$ cat src/rtl/midi_note_decoder.sv
// midi_note_decoder: monophonic last-note-priority MIDI channel-voice decoder with running status.
module midi_note_decoder #(
    parameter int MIDI_CHANNEL = 0,
    parameter int OMNI         = 0
) (
    input  logic       clk,
    input  logic       rst,
    input  logic [7:0] rx_data,
    input  logic       rx_valid,
    output logic       new_note_pulse,
    output logic       release_note_pulse,
    output logic [6:0] note,
    output logic [6:0] velocity,
    output logic       note_active
);
    typedef enum logic [1:0] {IDLE, WAIT_D1, WAIT_D2} state_t;

    state_t     r_state;
    logic       r_rs_valid;
    logic [3:0] r_type;
    logic [3:0] r_chan;
    logic [6:0] r_d1;

    logic w_status, w_syscom, w_take_d1, w_take_d2, w_one_byte, w_ch_ok, w_on, w_off, w_ano;

    always_comb begin
        w_status   = rx_data[7] && (rx_data[7:4] != 4'hF);
        w_syscom   = rx_data[7:3] == 5'b11110;
        w_take_d1  = !rx_data[7] && (r_state == WAIT_D1 || (r_state == IDLE && r_rs_valid));
        w_take_d2  = !rx_data[7] && (r_state == WAIT_D2);
        w_one_byte = (r_type == 4'hC) || (r_type == 4'hD);
        w_ch_ok    = (OMNI != 0) || (r_chan == MIDI_CHANNEL[3:0]);
        w_on       = (r_type == 4'h9) && (rx_data[6:0] != 7'd0);
        // Velocity-0 note-on lands here only because w_on is checked first.
        w_off      = ((r_type == 4'h8) || (r_type == 4'h9)) && note_active && (r_d1 == note);
        w_ano      = (r_type == 4'hB) && (r_d1 == 7'd123) && note_active;
    end

    always_ff @(posedge clk or negedge rst) begin
        if (!rst) begin
            r_state            <= IDLE;
            r_rs_valid         <= 1'b0;
            r_type             <= 4'h0;
            r_chan             <= 4'h0;
            r_d1               <= 7'd0;
            new_note_pulse     <= 1'b0;
            release_note_pulse <= 1'b0;
            note               <= 7'd0;
            velocity           <= 7'd0;
            note_active        <= 1'b0;
        end else begin
            new_note_pulse     <= 1'b0;
            release_note_pulse <= 1'b0;
            if (rx_valid) begin
                if (w_status) begin
                    r_type     <= rx_data[7:4];
                    r_chan     <= rx_data[3:0];
                    r_rs_valid <= 1'b1;
                    r_state    <= WAIT_D1;
                end else if (w_syscom) begin
                    r_rs_valid <= 1'b0;
                    r_state    <= IDLE;
                end else if (w_take_d1) begin
                    r_d1    <= rx_data[6:0];
                    r_state <= w_one_byte ? WAIT_D1 : WAIT_D2;
                end else if (w_take_d2) begin
                    r_state <= WAIT_D1;
                    if (w_ch_ok) begin
                        if (w_on) begin
                            note           <= r_d1;
                            velocity       <= rx_data[6:0];
                            note_active    <= 1'b1;
                            new_note_pulse <= 1'b1;
                        end else if (w_off || w_ano) begin
                            note_active        <= 1'b0;
                            release_note_pulse <= 1'b1;
                        end
                    end
                end
            end
        end
    end
endmodule

$ cat config.mk
export PLATFORM = asap7
export DESIGN_NAME = midi_note_decoder
export DESIGN_NICKNAME = d
export VERILOG_FILES = /design/src/rtl/midi_note_decoder.sv
export SDC_FILE = /design/constraint.sdc
export NUM_CORES = 1
export LEC_CHECK = 0
export BUFFER_PORTS_ARGS = -buffer_cell BUFx2_ASAP7_75t_R
export CAP_MARGIN = 20
export CORE_UTILIZATION = 34
export CORNER = TC
export CTS_BUF_LIST = BUFx8_ASAP7_75t_R
export CTS_CLUSTER_SIZE = 40
export DETAILED_ROUTE_END_ITERATION = 8
export SLEW_MARGIN = 10
export SYNTH_ARGS = -nofsm -noshare
export SYNTH_HDL_FRONTEND = slang
export SYNTH_SLANG_ARGS = --single-unit
$ cat constraint.sdc
# times in ps, capacitances in fF
create_clock -name clk -period 319 [get_ports clk]
set_input_delay 63.8 -clock clk [delete_from_list [all_inputs] [get_ports clk]]
set_output_delay 63.8 -clock clk [all_outputs]
set_load 10 [all_outputs]
==> results_tabular.tex, run 1 <==
\begin{tabular}{lr}
\hline
Metric & Value \\
\hline
\multicolumn{2}{l}{\textbf{Status}} \\
\quad Outcome & completed \\
\multicolumn{2}{l}{\textbf{Drt}} \\
\quad Count of vias placed by the detailed router & 1,696 \\
\quad Drt wl/cell & 1.57 um \\
\quad Number of optimization iterations in the first detailed-route pass & 2 \\
\quad DR DRC count & 0 \\
\quad Detail Route M4 WL & 37 um \\
\quad Total routed wire length on the M2 layer & 195 um \\
\quad Final wirelength & 469 um \\
\quad M3 wire length & 221 um \\
\quad Detail Route Antenna Nets & 0 \\
\quad Drt initial violations & 24 \\
\quad Detailed-route vias per instance & 5.67 \\
\multicolumn{2}{l}{\textbf{Final layout}} \\
\quad Fillcell total & 411 \\
\quad Area of all sequential standard cells & 13.3 um2 \\
\quad Non-filler cells, final & 299 \\
\quad Most frequent cells in the layout & DFFASRHQNx1\_ASAP7\_75t\_R (35), TIEHIx1\_ASAP7\_75t\_R (35), BUFx2\_ASAP7\_75t\_R (27) \\
\quad Finished Core Util & 0.426 \\
\quad Layout area overhead & 22.8\% \\
\quad Fraction of layout cells with a size suffix above 1 & 0.328 \\
\quad Total Nets Final & 245 \\
\quad Number of inserted diodes & 0 \\
\quad Total area of multi-input combinational cells & 11.1 um2 \\
\multicolumn{2}{l}{\textbf{Synth}} \\
\quad Post-synth design cell area & 26.2 um2 \\
\quad Leading register cell type out of synthesis & DFFASRHQNx1\_ASAP7\_75t\_R \\
\quad Asr flop ratio synth & 1.00 \\
\quad Post-synthesis area per instance & 0.153 um2 \\
\quad Synth Warn \# & 1 \\
\quad Post-synthesis sequential area ratio & 0.506 \\
\quad Distinct cells, synth & 27 \\
\quad Seq cells post-synth & 35 \\
\quad Mapped Cells & 171 \\
\multicolumn{2}{l}{\textbf{STA}} \\
\quad Period utilization & 0.841 \\
\quad Slew Limit Fails & 0 \\
\quad Final setup TNS & 0 ps \\
\quad Slew at the pin with the worst max-slew slack & 153 ps \\
\quad Final hold violation count & 0 \\
\quad Unrepaired setup endpoints after global routing & false \\
\quad Worst Skew & 2.21 ps \\
\quad Total setup violations reported at the end of the flow & 0 \\
\quad Maximum achievable frequency & 3.73 GHz \\
\quad Tmin final & 268 ps \\
\quad Relative slew slack & 0.523 \\
\multicolumn{2}{l}{\textbf{Worst setup path}} \\
\quad Classification of the worst setup path & reg -> reg \\
\quad Startpoint kind of the worst setup timing path & flop \\
\quad R2r startpoint & r\_type[3] \\
\quad Launch point of the critical path & r\_type[3] \\
\quad Worst path required time & 349 ps \\
\quad Data arrival at the endpoint of the critical path & 298 ps \\
\quad Critical path capture point type & flop \\
\quad Peak fanout along the critical path & 22 \\
\multicolumn{2}{l}{\textbf{Floorplan}} \\
\quad Die Outline Area & 116 um2 \\
\quad Core outline area & 75.6 um2 \\
\quad Die height & 10.8 um \\
\quad Width of the die & 10.8 um \\
\quad Number of standard-cell rows in the floorplan & 32 \\
\quad Effective utilization at floorplan & 0.347 \\
\quad Number of top-level pins & 28 \\
\multicolumn{2}{l}{\textbf{Power and ir drop}} \\
\quad Power per standard cell area & 12,800 mW/mm2 \\
\quad Worst IR drop on VDD & 2.79 mV \\
\quad Leakage dissipation & 23.9 nW \\
\multicolumn{2}{l}{\textbf{CTS}} \\
\quad Cts hold-fix bufs & 0 \\
\quad Library cell used as clock root buffer & BUFx8\_ASAP7\_75t\_R \\
\quad TritonCTS Buffers & 5 \\
\quad Bufs on Longest Clock Path & 2 \\
\quad Post-CTS setup repair buffer count & 0 \\
\quad Clk pin slew, worst setup/hold paths & 14 ps \\
\quad \# H-tree levels & 2 \\
\quad CTS-repair resized insts & 0 \\
\quad Clock tree from TritonCTS & done \\
\quad Clock Latency Late Sink & 47 ps \\
\quad Total number of clock tree sinks & 35 \\
\multicolumn{2}{l}{\textbf{Place}} \\
\quad Buffers added on ports & 27 \\
\quad Global placer's final weighted congestion & 0.533 \\
\quad Placed cell count & 291 \\
\quad Final HPWL DP & 346 um \\
\multicolumn{2}{l}{\textbf{GRT}} \\
\quad Pin count of the biggest net entering global routing & 36 \\
\quad Vias in the first global route & 1,572 \\
\quad Total congestion overflow after global routing & 0 \\
\quad First-pass GRT wire length & 776 um \\
\quad Global Route Usage Sum & 0.0543 \\
\multicolumn{2}{l}{\textbf{Hold path}} \\
\quad Hold crit path type & in -> async \\
\multicolumn{2}{l}{\textbf{Flow run}} \\
\quad Number of maximum-capacitance constraint violations & 0 \\
\hline
\end{tabular}
-- final cells by class --
| class | count | area share |
|---|---|---|
| clock buffer | 7 | 0.0380 |
| clock inverter | 1 | 0.00136 |
| inverter | 25 | 0.0340 |
| multi-input combinational | 104 | 0.345 |
| sequential | 35 | 0.412 |
| tap | 64 | 0.0579 |
| tie | 35 | 0.0475 |
| timing repair buffer | 28 | 0.0638 |
-- stage by stage --
stage / hold WS [ps] / setup slack (ps) / instance area, um2 / total power [mW]
3_5_place_dp: 62.3 / 22.5 / 30.9 / 0.297
3_3_place_gp: 61.9 / 24.1 / 30.9 / 0.296
6_report: 41.7 / 50.6 / 32.2 / 0.414
5_1_grt: 42.6 / 40.4 / 32.2 / 0.428
4_1_cts: 43.8 / 56.4 / 32.2 / 0.416
2_1_floorplan: 42.6 / 73.7 / 27.7 / 0.277
-- path summary, 6_finish.rpt --
kind	end	slack, ps	cells past startpoint
max reg2reg	note[6]	51	5
min in group clk	r_chan[1]	43	2
max in group asynchronous	r_state[1]	245	1
min reg2reg	r_type[3]	61	1
max	note[6]	51	5
min	note[3]	42	1
-- cells by family after synthesis --
| family | share of synthesized area |
|---|---|
| buffers and inverters | 0.0684 |
| DFF | 0.506 |
| and+or+nand+nor | 0.236 |
| other | 0.00167 |
| xor gates and xnor gates | 0.0428 |
| AOI/OAI and AO/OA | 0.146 |
-- synthesized netlist by cell type, types with 2 or more instances --
master,n,area share
AO21x1_ASAP7_75t_R,10,0.033
INVx1_ASAP7_75t_R,25,0.042
XNOR2x2_ASAP7_75t_R,7,0.043
OA21x2_ASAP7_75t_R,18,0.070
NOR2x1_ASAP7_75t_R,5,0.017
AND3x1_ASAP7_75t_R,4,0.013
BUFx2_ASAP7_75t_R,4,0.011
DFFASRHQNx1_ASAP7_75t_R,35,0.51
OR4x1_ASAP7_75t_R,4,0.016
AND4x1_ASAP7_75t_R,6,0.023
OR3x1_ASAP7_75t_R,2,0.0067
AND2x2_ASAP7_75t_R,7,0.023
AOI21x1_ASAP7_75t_R,6,0.027
NAND2x1_ASAP7_75t_R,19,0.063
OAI21x1_ASAP7_75t_R,2,0.0089
NOR3x1_ASAP7_75t_R,2,0.012
AND2x4_ASAP7_75t_R,5,0.028
-- sequential cells by signal, summed over array words and instances (netlist names) --
signal              flops
r_chan                  4
r_rs_valid              1
r_d1                    7
release_note_pulse      1
velocity                7
note                    7
new_note_pulse          1
note_active             1
r_type                  4
r_state                 2
-- routing by layer --
metal / GRT usage / share of wire
M2: 0.122 / 0.42
M3: 0.102 / 0.47
M4: 0.0217 / 0.079
M5: 0.0211 / 0.032
M6: 0 / 0
M7: 0 / 0
-- worst max-delay path, cell delays in order (launching register included) --
cell and delay (ps):
DFFASRHQNx1_ASAP7_75t_R 69, INVx1_ASAP7_75t_R 26, AND4x1_ASAP7_75t_R 51, NAND3x2_ASAP7_75t_R 44
AND2x2_ASAP7_75t_R 40, AOI21x1_ASAP7_75t_R 13
-- where the power goes --
group | switching, mW | internal [mW] | leakage (nW)
logic | 0.0564 | 0.0619 | 15.6
clock network | 0.0443 | 0.0747 | 1.70
registers | 0.0291 | 0.147 | 6.61
total | 0.130 | 0.284 | 23.9
Note: power is estimated with default switching activity, not from simulation.
==> inputs of run 2 (changes only) <==
ABC_AREA = 1   (was not set)
clock period = 260 ps   (was 319 ps; I/O delays follow)
==> run 2 against run 1 <==
Effect of this change: total power up 18%; design area up 5.0%; area after synthesis up 4.7%; register-to-register slack worse by 30 ps; highest routed layer unchanged; die area up 3.8%; critical path depth up 1; clock power up 23%; final cell count up 7.7%; first-iteration DRC count up 120%.
==> results_tabular.tex, run 2 <==
\begin{tabular}{lr}
\hline
Metric & Value \\
\hline
\multicolumn{2}{l}{\textbf{Drt}} \\
\quad Detail Route Antenna Nets & 0 \\
\quad Count of vias placed by the detailed router & 1,773 \\
\quad Detailed-route vias per instance & 5.51 \\
\quad Drt wl/cell & 1.55 um \\
\quad DR DRC count & 0 \\
\quad Final wirelength & 498 um \\
\quad Drt initial violations & 52 \\
\quad Number of optimization iterations in the first detailed-route pass & 2 \\
\multicolumn{2}{l}{\textbf{Final layout}} \\
\quad Fraction of layout cells with a size suffix above 1 & 0.244 \\
\quad Number of inserted diodes & 0 \\
\quad Most frequent cells in the layout & DFFASRHQNx1\_ASAP7\_75t\_R (35), TIEHIx1\_ASAP7\_75t\_R (35), INVx1\_ASAP7\_75t\_R (33), OAI21x1\_ASAP7\_75t\_R (33), BUFx2\_ASAP7\_75t\_R (27) \\
\quad Final std cell area, no fill & 33.8 um2 \\
\quad Layout area overhead & 23.2\% \\
\quad Total area of multi-input combinational cells & 11.8 um2 \\
\quad Total Nets Final & 268 \\
\quad Area of all sequential standard cells & 13.3 um2 \\
\quad Finished Core Util & 0.439 \\
\quad Largest registers in the final layout & note x7, r\_d1 x7, velocity x7 \\
\quad Fillcell total & 429 \\
\multicolumn{2}{l}{\textbf{GRT}} \\
\quad Pin count of the biggest net entering global routing & 36 \\
\quad Vias in the first global route & 1,757 \\
\quad Total congestion overflow after global routing & 0 \\
\quad Global Route Usage Sum & 0.0535 \\
\quad First-pass GRT wire length & 824 um \\
\multicolumn{2}{l}{\textbf{Synth}} \\
\quad Synth Warn \# & 1 \\
\quad Most used standard cell by instance count after synthesis & DFFASRHQNx1\_ASAP7\_75t\_R \\
\quad Post-synthesis area per instance & 0.144 um2 \\
\quad Post-synthesis sequential area ratio & 0.483 \\
\quad Leading register cell type out of synthesis & DFFASRHQNx1\_ASAP7\_75t\_R \\
\quad Synth area leaders & DFFASRHQNx1\_ASAP7\_75t\_R (48\%), OAI21x1\_ASAP7\_75t\_R (14\%), NAND2x1\_ASAP7\_75t\_R (6.4\%) \\
\quad Distinct cells, synth & 25 \\
\quad Post-synth design cell area & 27.5 um2 \\
\quad Asr flop ratio synth & 1.00 \\
\quad Mapped Cells & 191 \\
\quad Most numerous cell types in the synthesized netlist & DFFASRHQNx1\_ASAP7\_75t\_R (35), OAI21x1\_ASAP7\_75t\_R (33), INVx1\_ASAP7\_75t\_R (32) \\
\quad Seq cells post-synth & 35 \\
\quad Share of Yosys cell area claimed by the top area cell type & 0.483 \\
\quad Cell taking the most area after synthesis & DFFASRHQNx1\_ASAP7\_75t\_R \\
\multicolumn{2}{l}{\textbf{STA}} \\
\quad Slew Limit Fails & 0 \\
\quad Worst Skew & 2.60 ps \\
\quad Unrepaired setup endpoints after global routing & false \\
\quad Tmin final & 239 ps \\
\quad Total setup violations reported at the end of the flow & 0 \\
\quad Relative slew slack & 0.520 \\
\quad Final hold violation count & 0 \\
\quad Maximum achievable frequency & 4.18 GHz \\
\quad Final setup TNS & 0 ps \\
\quad Period utilization & 0.920 \\
\quad Slew at the pin with the worst max-slew slack & 154 ps \\
\multicolumn{2}{l}{\textbf{CTS}} \\
\quad TritonCTS Buffers & 5 \\
\quad Clock Latency Late Sink & 47 ps \\
\quad Total number of clock tree sinks & 35 \\
\quad \# H-tree levels & 2 \\
\quad Cts hold-fix bufs & 0 \\
\quad Clk pin slew, worst setup/hold paths & 15 ps \\
\quad Library cell used as clock root buffer & BUFx8\_ASAP7\_75t\_R \\
\quad Bufs on Longest Clock Path & 2 \\
\quad CTS-repair resized insts & 0 \\
\quad Post-CTS setup repair buffer count & 0 \\
\quad Clock tree from TritonCTS & done \\
\multicolumn{2}{l}{\textbf{Power and ir drop}} \\
\quad Clk pwr share & 0.299 \\
\quad Combinational fraction of design power & 0.321 \\
\quad Leakage dissipation & 22.7 nW \\
\quad Worst IR drop on VDD & 3.26 mV \\
\quad Power per standard cell area & 14,400 mW/mm2 \\
\quad Internal Power & 0.314 mW \\
\quad Fraction of power consumed by sequential logic & 0.380 \\
\quad Sw Pwr & 0.174 mW \\
\quad Share of total power consumed by net switching & 0.357 \\
\multicolumn{2}{l}{\textbf{Hold path}} \\
\quad Beginning of the worst hold path & rx\_data[1] \\
\quad End point of the most critical hold path & velocity[1] \\
\quad Worst hold path stage count & 3 \\
\quad Hold crit path type & in -> reg \\
\multicolumn{2}{l}{\textbf{Worst setup path}} \\
\quad R2r endpoint & note[2] \\
\quad Most Frequent Cell on Critical Path & OAI21x1\_ASAP7\_75t\_R \\
\quad Cell with the largest stage delay on the worst path & DFFASRHQNx1\_ASAP7\_75t\_R \\
\quad Data arrival at the endpoint of the critical path & 280 ps \\
\quad Worst path required time & 301 ps \\
\quad Biggest cell delay along the critical path & 63 ps \\
\quad Worst setup slack for register-to-register paths & 21 ps \\
\quad Classification of the worst setup path & reg -> reg \\
\quad Peak fanout along the critical path & 15 \\
\quad R2r startpoint & r\_state[1] \\
\quad Length in cells of the worst reg-to-reg path & 6 \\
\quad Startpoint kind of the worst setup timing path & flop \\
\quad Critical path capture point type & flop \\
\quad Crit path cell chain & INVx1 -> AND3x1 -> AND3x2 -> INVx2 -> OAI21x1 -> OAI21x1 \\
\multicolumn{2}{l}{\textbf{Place}} \\
\quad Final HPWL DP & 375 um \\
\quad Buffers added on ports & 27 \\
\quad Global placer's final weighted congestion & 0.524 \\
\quad Post-DP Area & 32.6 um2 \\
\multicolumn{2}{l}{\textbf{Floorplan}} \\
\quad Effective utilization at floorplan & 0.357 \\
\quad Core outline area & 77.0 um2 \\
\quad Die Outline Area & 121 um2 \\
\quad Number of standard-cell rows in the floorplan & 32 \\
\quad Width of the die & 11.0 um \\
\quad Number of top-level pins & 28 \\
\quad Die height & 11.0 um \\
\multicolumn{2}{l}{\textbf{Flow run}} \\
\quad Number of maximum-capacitance constraint violations & 0 \\
\multicolumn{2}{l}{\textbf{Status}} \\
\quad Outcome & completed \\
\hline
\end{tabular}
[run 2: cell count changes after synthesis, sizes merged]
cell,change
OA21,-12
NOR3,+1
NAND3,-1
AND3,+1
AOI21,-3
OR4,-4
INV,+13
OR2,+1
OAI21,+31
NAND2,+2
AOI211,-1
AND4,-7
NOR2,+10
AND2,-11
[run 2: cells by family (layout without fill, tap and decap cells)]
family | after synthesis | after routing | share of synthesized area
compound gates | 52 | 52 | 0.207
xor+xnor | 7 | 7 | 0.0409
buf+inv | 44 | 77 | 0.0855
flops | 35 | 35 | 0.483
other cells | 1 | 35 | 0.00159
simple gates | 52 | 52 | 0.182
[run 2: routing by layer]
metal | vias to the layer above | routed length, um | track usage
M1 | 690 | - | -
M2 | 990 | 195 | 0.120
M5 | 0 | 16 | 0.0161
M6 | 0 | 0 | 0
M3 | 75 | 243 | 0.105
M7 | - | 0 | 0
M4 | 18 | 42 | 0.0208
[run 2: critical path: cells and delay by family (launching register included)]
kind                   cells  cell delay, ps
AOI/OAI and AO/OA          2              39
buffers and inverters      2              60
DFF                        1              63
and+or+nand+nor            2              68
[run 2: worst max path at each step]
stage	startpoint	end	slack (ps)	cells after the start
finish	r_state[1]	note[2]	21	6
global route	r_state[1]	note[6]	8	6
CTS	r_state[1]	note[4]	21	6
detailed placement	rx_data[7]	note_active	18	6
global placement	rx_data[7]	note_active	18	6
floorplan	r_type[3]	note[2]	0.1	7
[run 2: final cells by class]
type                       instances  area share
sequential                        35       0.392
multi-input combinational        111       0.349
timing repair buffer              31      0.0685
tap                               64      0.0552
inverter                          38      0.0526
tie                               35      0.0453
clock buffer                       7      0.0362
clock inverter                     1     0.00129
[run 2: power by group through the flow]
stage | Combinational [mW] | Sequential, mW | Clock [mW]
6_report | 0.157 | 0.186 | 0.146
5_1_grt | 0.165 | 0.188 | 0.152
4_1_cts | 0.158 | 0.186 | 0.148
3_5_place_dp | 0.158 | 0.189 | 0
3_3_place_gp | 0.157 | 0.188 | 0
2_1_floorplan | 0.138 | 0.185 | 0
[run 2: per-stage QoR]
stage                     std cells  hold WS (ps)  setup slack, ps  total power, mW
after floorplan                 225          30.8            0.132            0.323
after global placement          314          63.6             18.4            0.345
after detailed placement        314          63.8             17.6            0.346
after CTS                       322          30.8             21.5            0.492
after global routing            322          31.9             8.37            0.505
final                           322          30.4             20.7            0.488
==> inputs of run 3 (changes only) <==
ABC_AREA = 0   (was 1)
CORE_ASPECT_RATIO = 0.7   (was not set)
CTS_BUF_LIST = not set   (was BUFx8_ASAP7_75t_R)
==> run 3 against run 2 <==
Effect of this change: clock skew increased by 3.0 ps; sequential power increased by 9%; combinational power increased by 12%; via count decreased by 1.2%; critical path depth unchanged; design area decreased by 2.8%; clock power decreased by 30%; die area decreased by 3.2%; register-to-register slack got worse by 9 ps; first-iteration DRC count decreased by 19%; largest cell class unchanged.
==> results_tabular.tex, run 3 (synthesized netlist as in run 1, its figures left out) <==
\begin{tabular}{lr}
\hline
Metric & Value \\
\hline
\multicolumn{2}{l}{\textbf{Status}} \\
\quad Outcome & completed \\
\multicolumn{2}{l}{\textbf{STA}} \\
\quad Maximum achievable frequency & 4.02 GHz \\
\quad Smallest hold slack & 18.8 ps \\
\quad Period utilization & 0.956 \\
\quad Worst path setup slack after routing & 11.3 ps \\
\quad Total setup violations reported at the end of the flow & 0 \\
\quad Slew Limit Fails & 0 \\
\quad Final setup TNS & 0 ps \\
\quad Worst Skew & 5.61 ps \\
\quad Relative slew slack & 0.518 \\
\quad Tmin final & 249 ps \\
\quad Unrepaired setup endpoints after global routing & false \\
\quad Slew at the pin with the worst max-slew slack & 154 ps \\
\quad Final hold violation count & 0 \\
\multicolumn{2}{l}{\textbf{Worst setup path}} \\
\quad Peak fanout along the critical path & 14 \\
\quad Critical path capture point type & flop \\
\quad Startpoint kind of the worst setup timing path & flop \\
\quad Worst path required time & 296 ps \\
\quad Classification of the worst setup path & reg -> reg \\
\quad Data arrival at the endpoint of the critical path & 285 ps \\
\multicolumn{2}{l}{\textbf{Drt}} \\
\quad Max layer used & M5 \\
\quad Drt wl/cell & 1.63 um \\
\quad Drt initial violations & 42 \\
\quad Number of optimization iterations in the first detailed-route pass & 4 \\
\quad Total routed wire length on the M2 layer & 229 um \\
\quad Count of vias placed by the detailed router & 1,752 \\
\quad Final wirelength & 492 um \\
\quad Detail Route Antenna Nets & 0 \\
\quad Detailed-route vias per instance & 5.80 \\
\quad M3 wire length & 200 um \\
\quad Detail Route M4 WL & 46 um \\
\quad DR DRC count & 0 \\
\multicolumn{2}{l}{\textbf{Floorplan}} \\
\quad Number of top-level pins & 28 \\
\quad Die height & 9.35 um \\
\quad Effective utilization at floorplan & 0.359 \\
\quad Width of the die & 12.5 um \\
\quad Die Outline Area & 117 um2 \\
\quad Core outline area & 73.2 um2 \\
\quad Number of standard-cell rows in the floorplan & 26 \\
\multicolumn{2}{l}{\textbf{CTS}} \\
\quad Post-CTS setup repair buffer count & 0 \\
\quad Clock tree from TritonCTS & done \\
\quad Library cell used as clock root buffer & BUFx2\_ASAP7\_75t\_R \\
\quad Clock Latency Late Sink & 53 ps \\
\quad \# H-tree levels & 2 \\
\quad Total number of clock tree sinks & 35 \\
\quad Cts hold-fix bufs & 0 \\
\quad CTS-repair resized insts & 0 \\
\quad TritonCTS Buffers & 5 \\
\quad Bufs on Longest Clock Path & 2 \\
\quad Clk pin slew, worst setup/hold paths & 35 ps \\
\multicolumn{2}{l}{\textbf{Final layout}} \\
\quad Largest registers in the final layout & note x7, r\_d1 x7, velocity x7 \\
\quad Layout area overhead & 25.3\% \\
\quad Final std cell area, no fill & 32.9 um2 \\
\quad Total Nets Final & 260 \\
\quad Most frequent cells in the layout & DFFASRHQNx1\_ASAP7\_75t\_R (35), TIEHIx1\_ASAP7\_75t\_R (35), BUFx2\_ASAP7\_75t\_R (33) \\
\quad Number of inserted diodes & 0 \\
\quad Non-filler cells, final & 302 \\
\quad Fraction of layout cells with a size suffix above 1 & 0.372 \\
\multicolumn{2}{l}{\textbf{GRT}} \\
\quad Global Route Usage Sum & 0.0556 \\
\quad Total congestion overflow after global routing & 0 \\
\quad First-pass GRT wire length & 800 um \\
\quad Vias in the first global route & 1,624 \\
\quad Pin count of the biggest net entering global routing & 36 \\
\multicolumn{2}{l}{\textbf{Place}} \\
\quad Buffers added on ports & 27 \\
\quad Post-DP Area & 32.1 um2 \\
\quad Global placer's final weighted congestion & 0.514 \\
\quad Pre-CTS setup slack & 2.28 ps \\
\quad Final HPWL DP & 374 um \\
\quad Placed cell count & 294 \\
\multicolumn{2}{l}{\textbf{Flow run}} \\
\quad Number of maximum-capacitance constraint violations & 0 \\
\multicolumn{2}{l}{\textbf{Power and ir drop}} \\
\quad Leakage dissipation & 25.9 nW \\
\quad Power per standard cell area & 14,600 mW/mm2 \\
\quad Worst IR drop on VDD & 4.67 mV \\
\multicolumn{2}{l}{\textbf{Hold path}} \\
\quad Hold crit path type & in -> async \\
\hline
\end{tabular}
[run 3: cell types whose count changed in the layout (fill, tap and decap cells not counted), moves of 6 or more]
cell / before / now
OA21x2_ASAP7_75t_R: 6 / 18
OAI21x1_ASAP7_75t_R: 33 / 2
NOR2x1_ASAP7_75t_R: 14 / 5
AND2x2_ASAP7_75t_R: 1 / 7
BUFx3_ASAP7_75t_R: 4 / 13
INVx1_ASAP7_75t_R: 33 / 25
AND4x1_ASAP7_75t_R: 0 / 6
BUFx2_ASAP7_75t_R: 27 / 33
[run 3: final timing paths]
kind                             from          end  slack [ps]  cells past startpoint
hold / removal                    rst      note[4]          19                      1
setup reg to reg            r_chan[1]  velocity[2]          11                      6
max in group asynchronous         rst  velocity[3]         203                      1
setup / recovery            r_chan[1]  velocity[2]          11                      6
hold reg to reg             r_type[3]    r_type[3]          59                      1
min in group clk           rx_data[0]    r_chan[0]          20                      2
[run 3: layer usage]
layer / track usage / vias to the layer above
M7: 0 / -
M6: 0 / 0
M5: 0.0180 / 0
M4: 0.0255 / 18
M3: 0.0874 / 77
M2: 0.146 / 984
M1: - / 673
[run 3: report_power, final]
part           leakage [nW]  internal [mW]  switching [mW]
logic                  18.4         0.0926          0.0835
registers              6.61          0.179          0.0244
clock network         0.887         0.0489          0.0527
total                  25.9          0.320           0.161
[run 3: cell type report]
type | instances | area [um2]
fillers | 382 | 40.3
flip-flops and latches | 35 | 13.3
multi-input cells | 104 | 11.1
repair buffers | 43 | 3.54
tie cells | 35 | 1.53
well taps | 52 | 1.52
inverters | 25 | 1.09
clock buffers | 8 | 0.787
[run 3: critical path, stage by stage, from the launching register on]
cell and delay [ps]:
DFFASRHQNx1_ASAP7_75t_R 68, AND4x1_ASAP7_75t_R 38, AND4x2_ASAP7_75t_R 44, NAND3x2_ASAP7_75t_R 15, BUFx6f_ASAP7_75t_R 27, NAND2x1_ASAP7_75t_R 14
OA21x2_ASAP7_75t_R 23
[run 3: per-stage QoR]
step                utilization  power (mW)
CTS                       0.449       0.483
global route              0.449       0.497
finish                    0.449       0.481
detailed placement        0.438       0.385
global placement          0.438       0.385
floorplan                     -       0.340
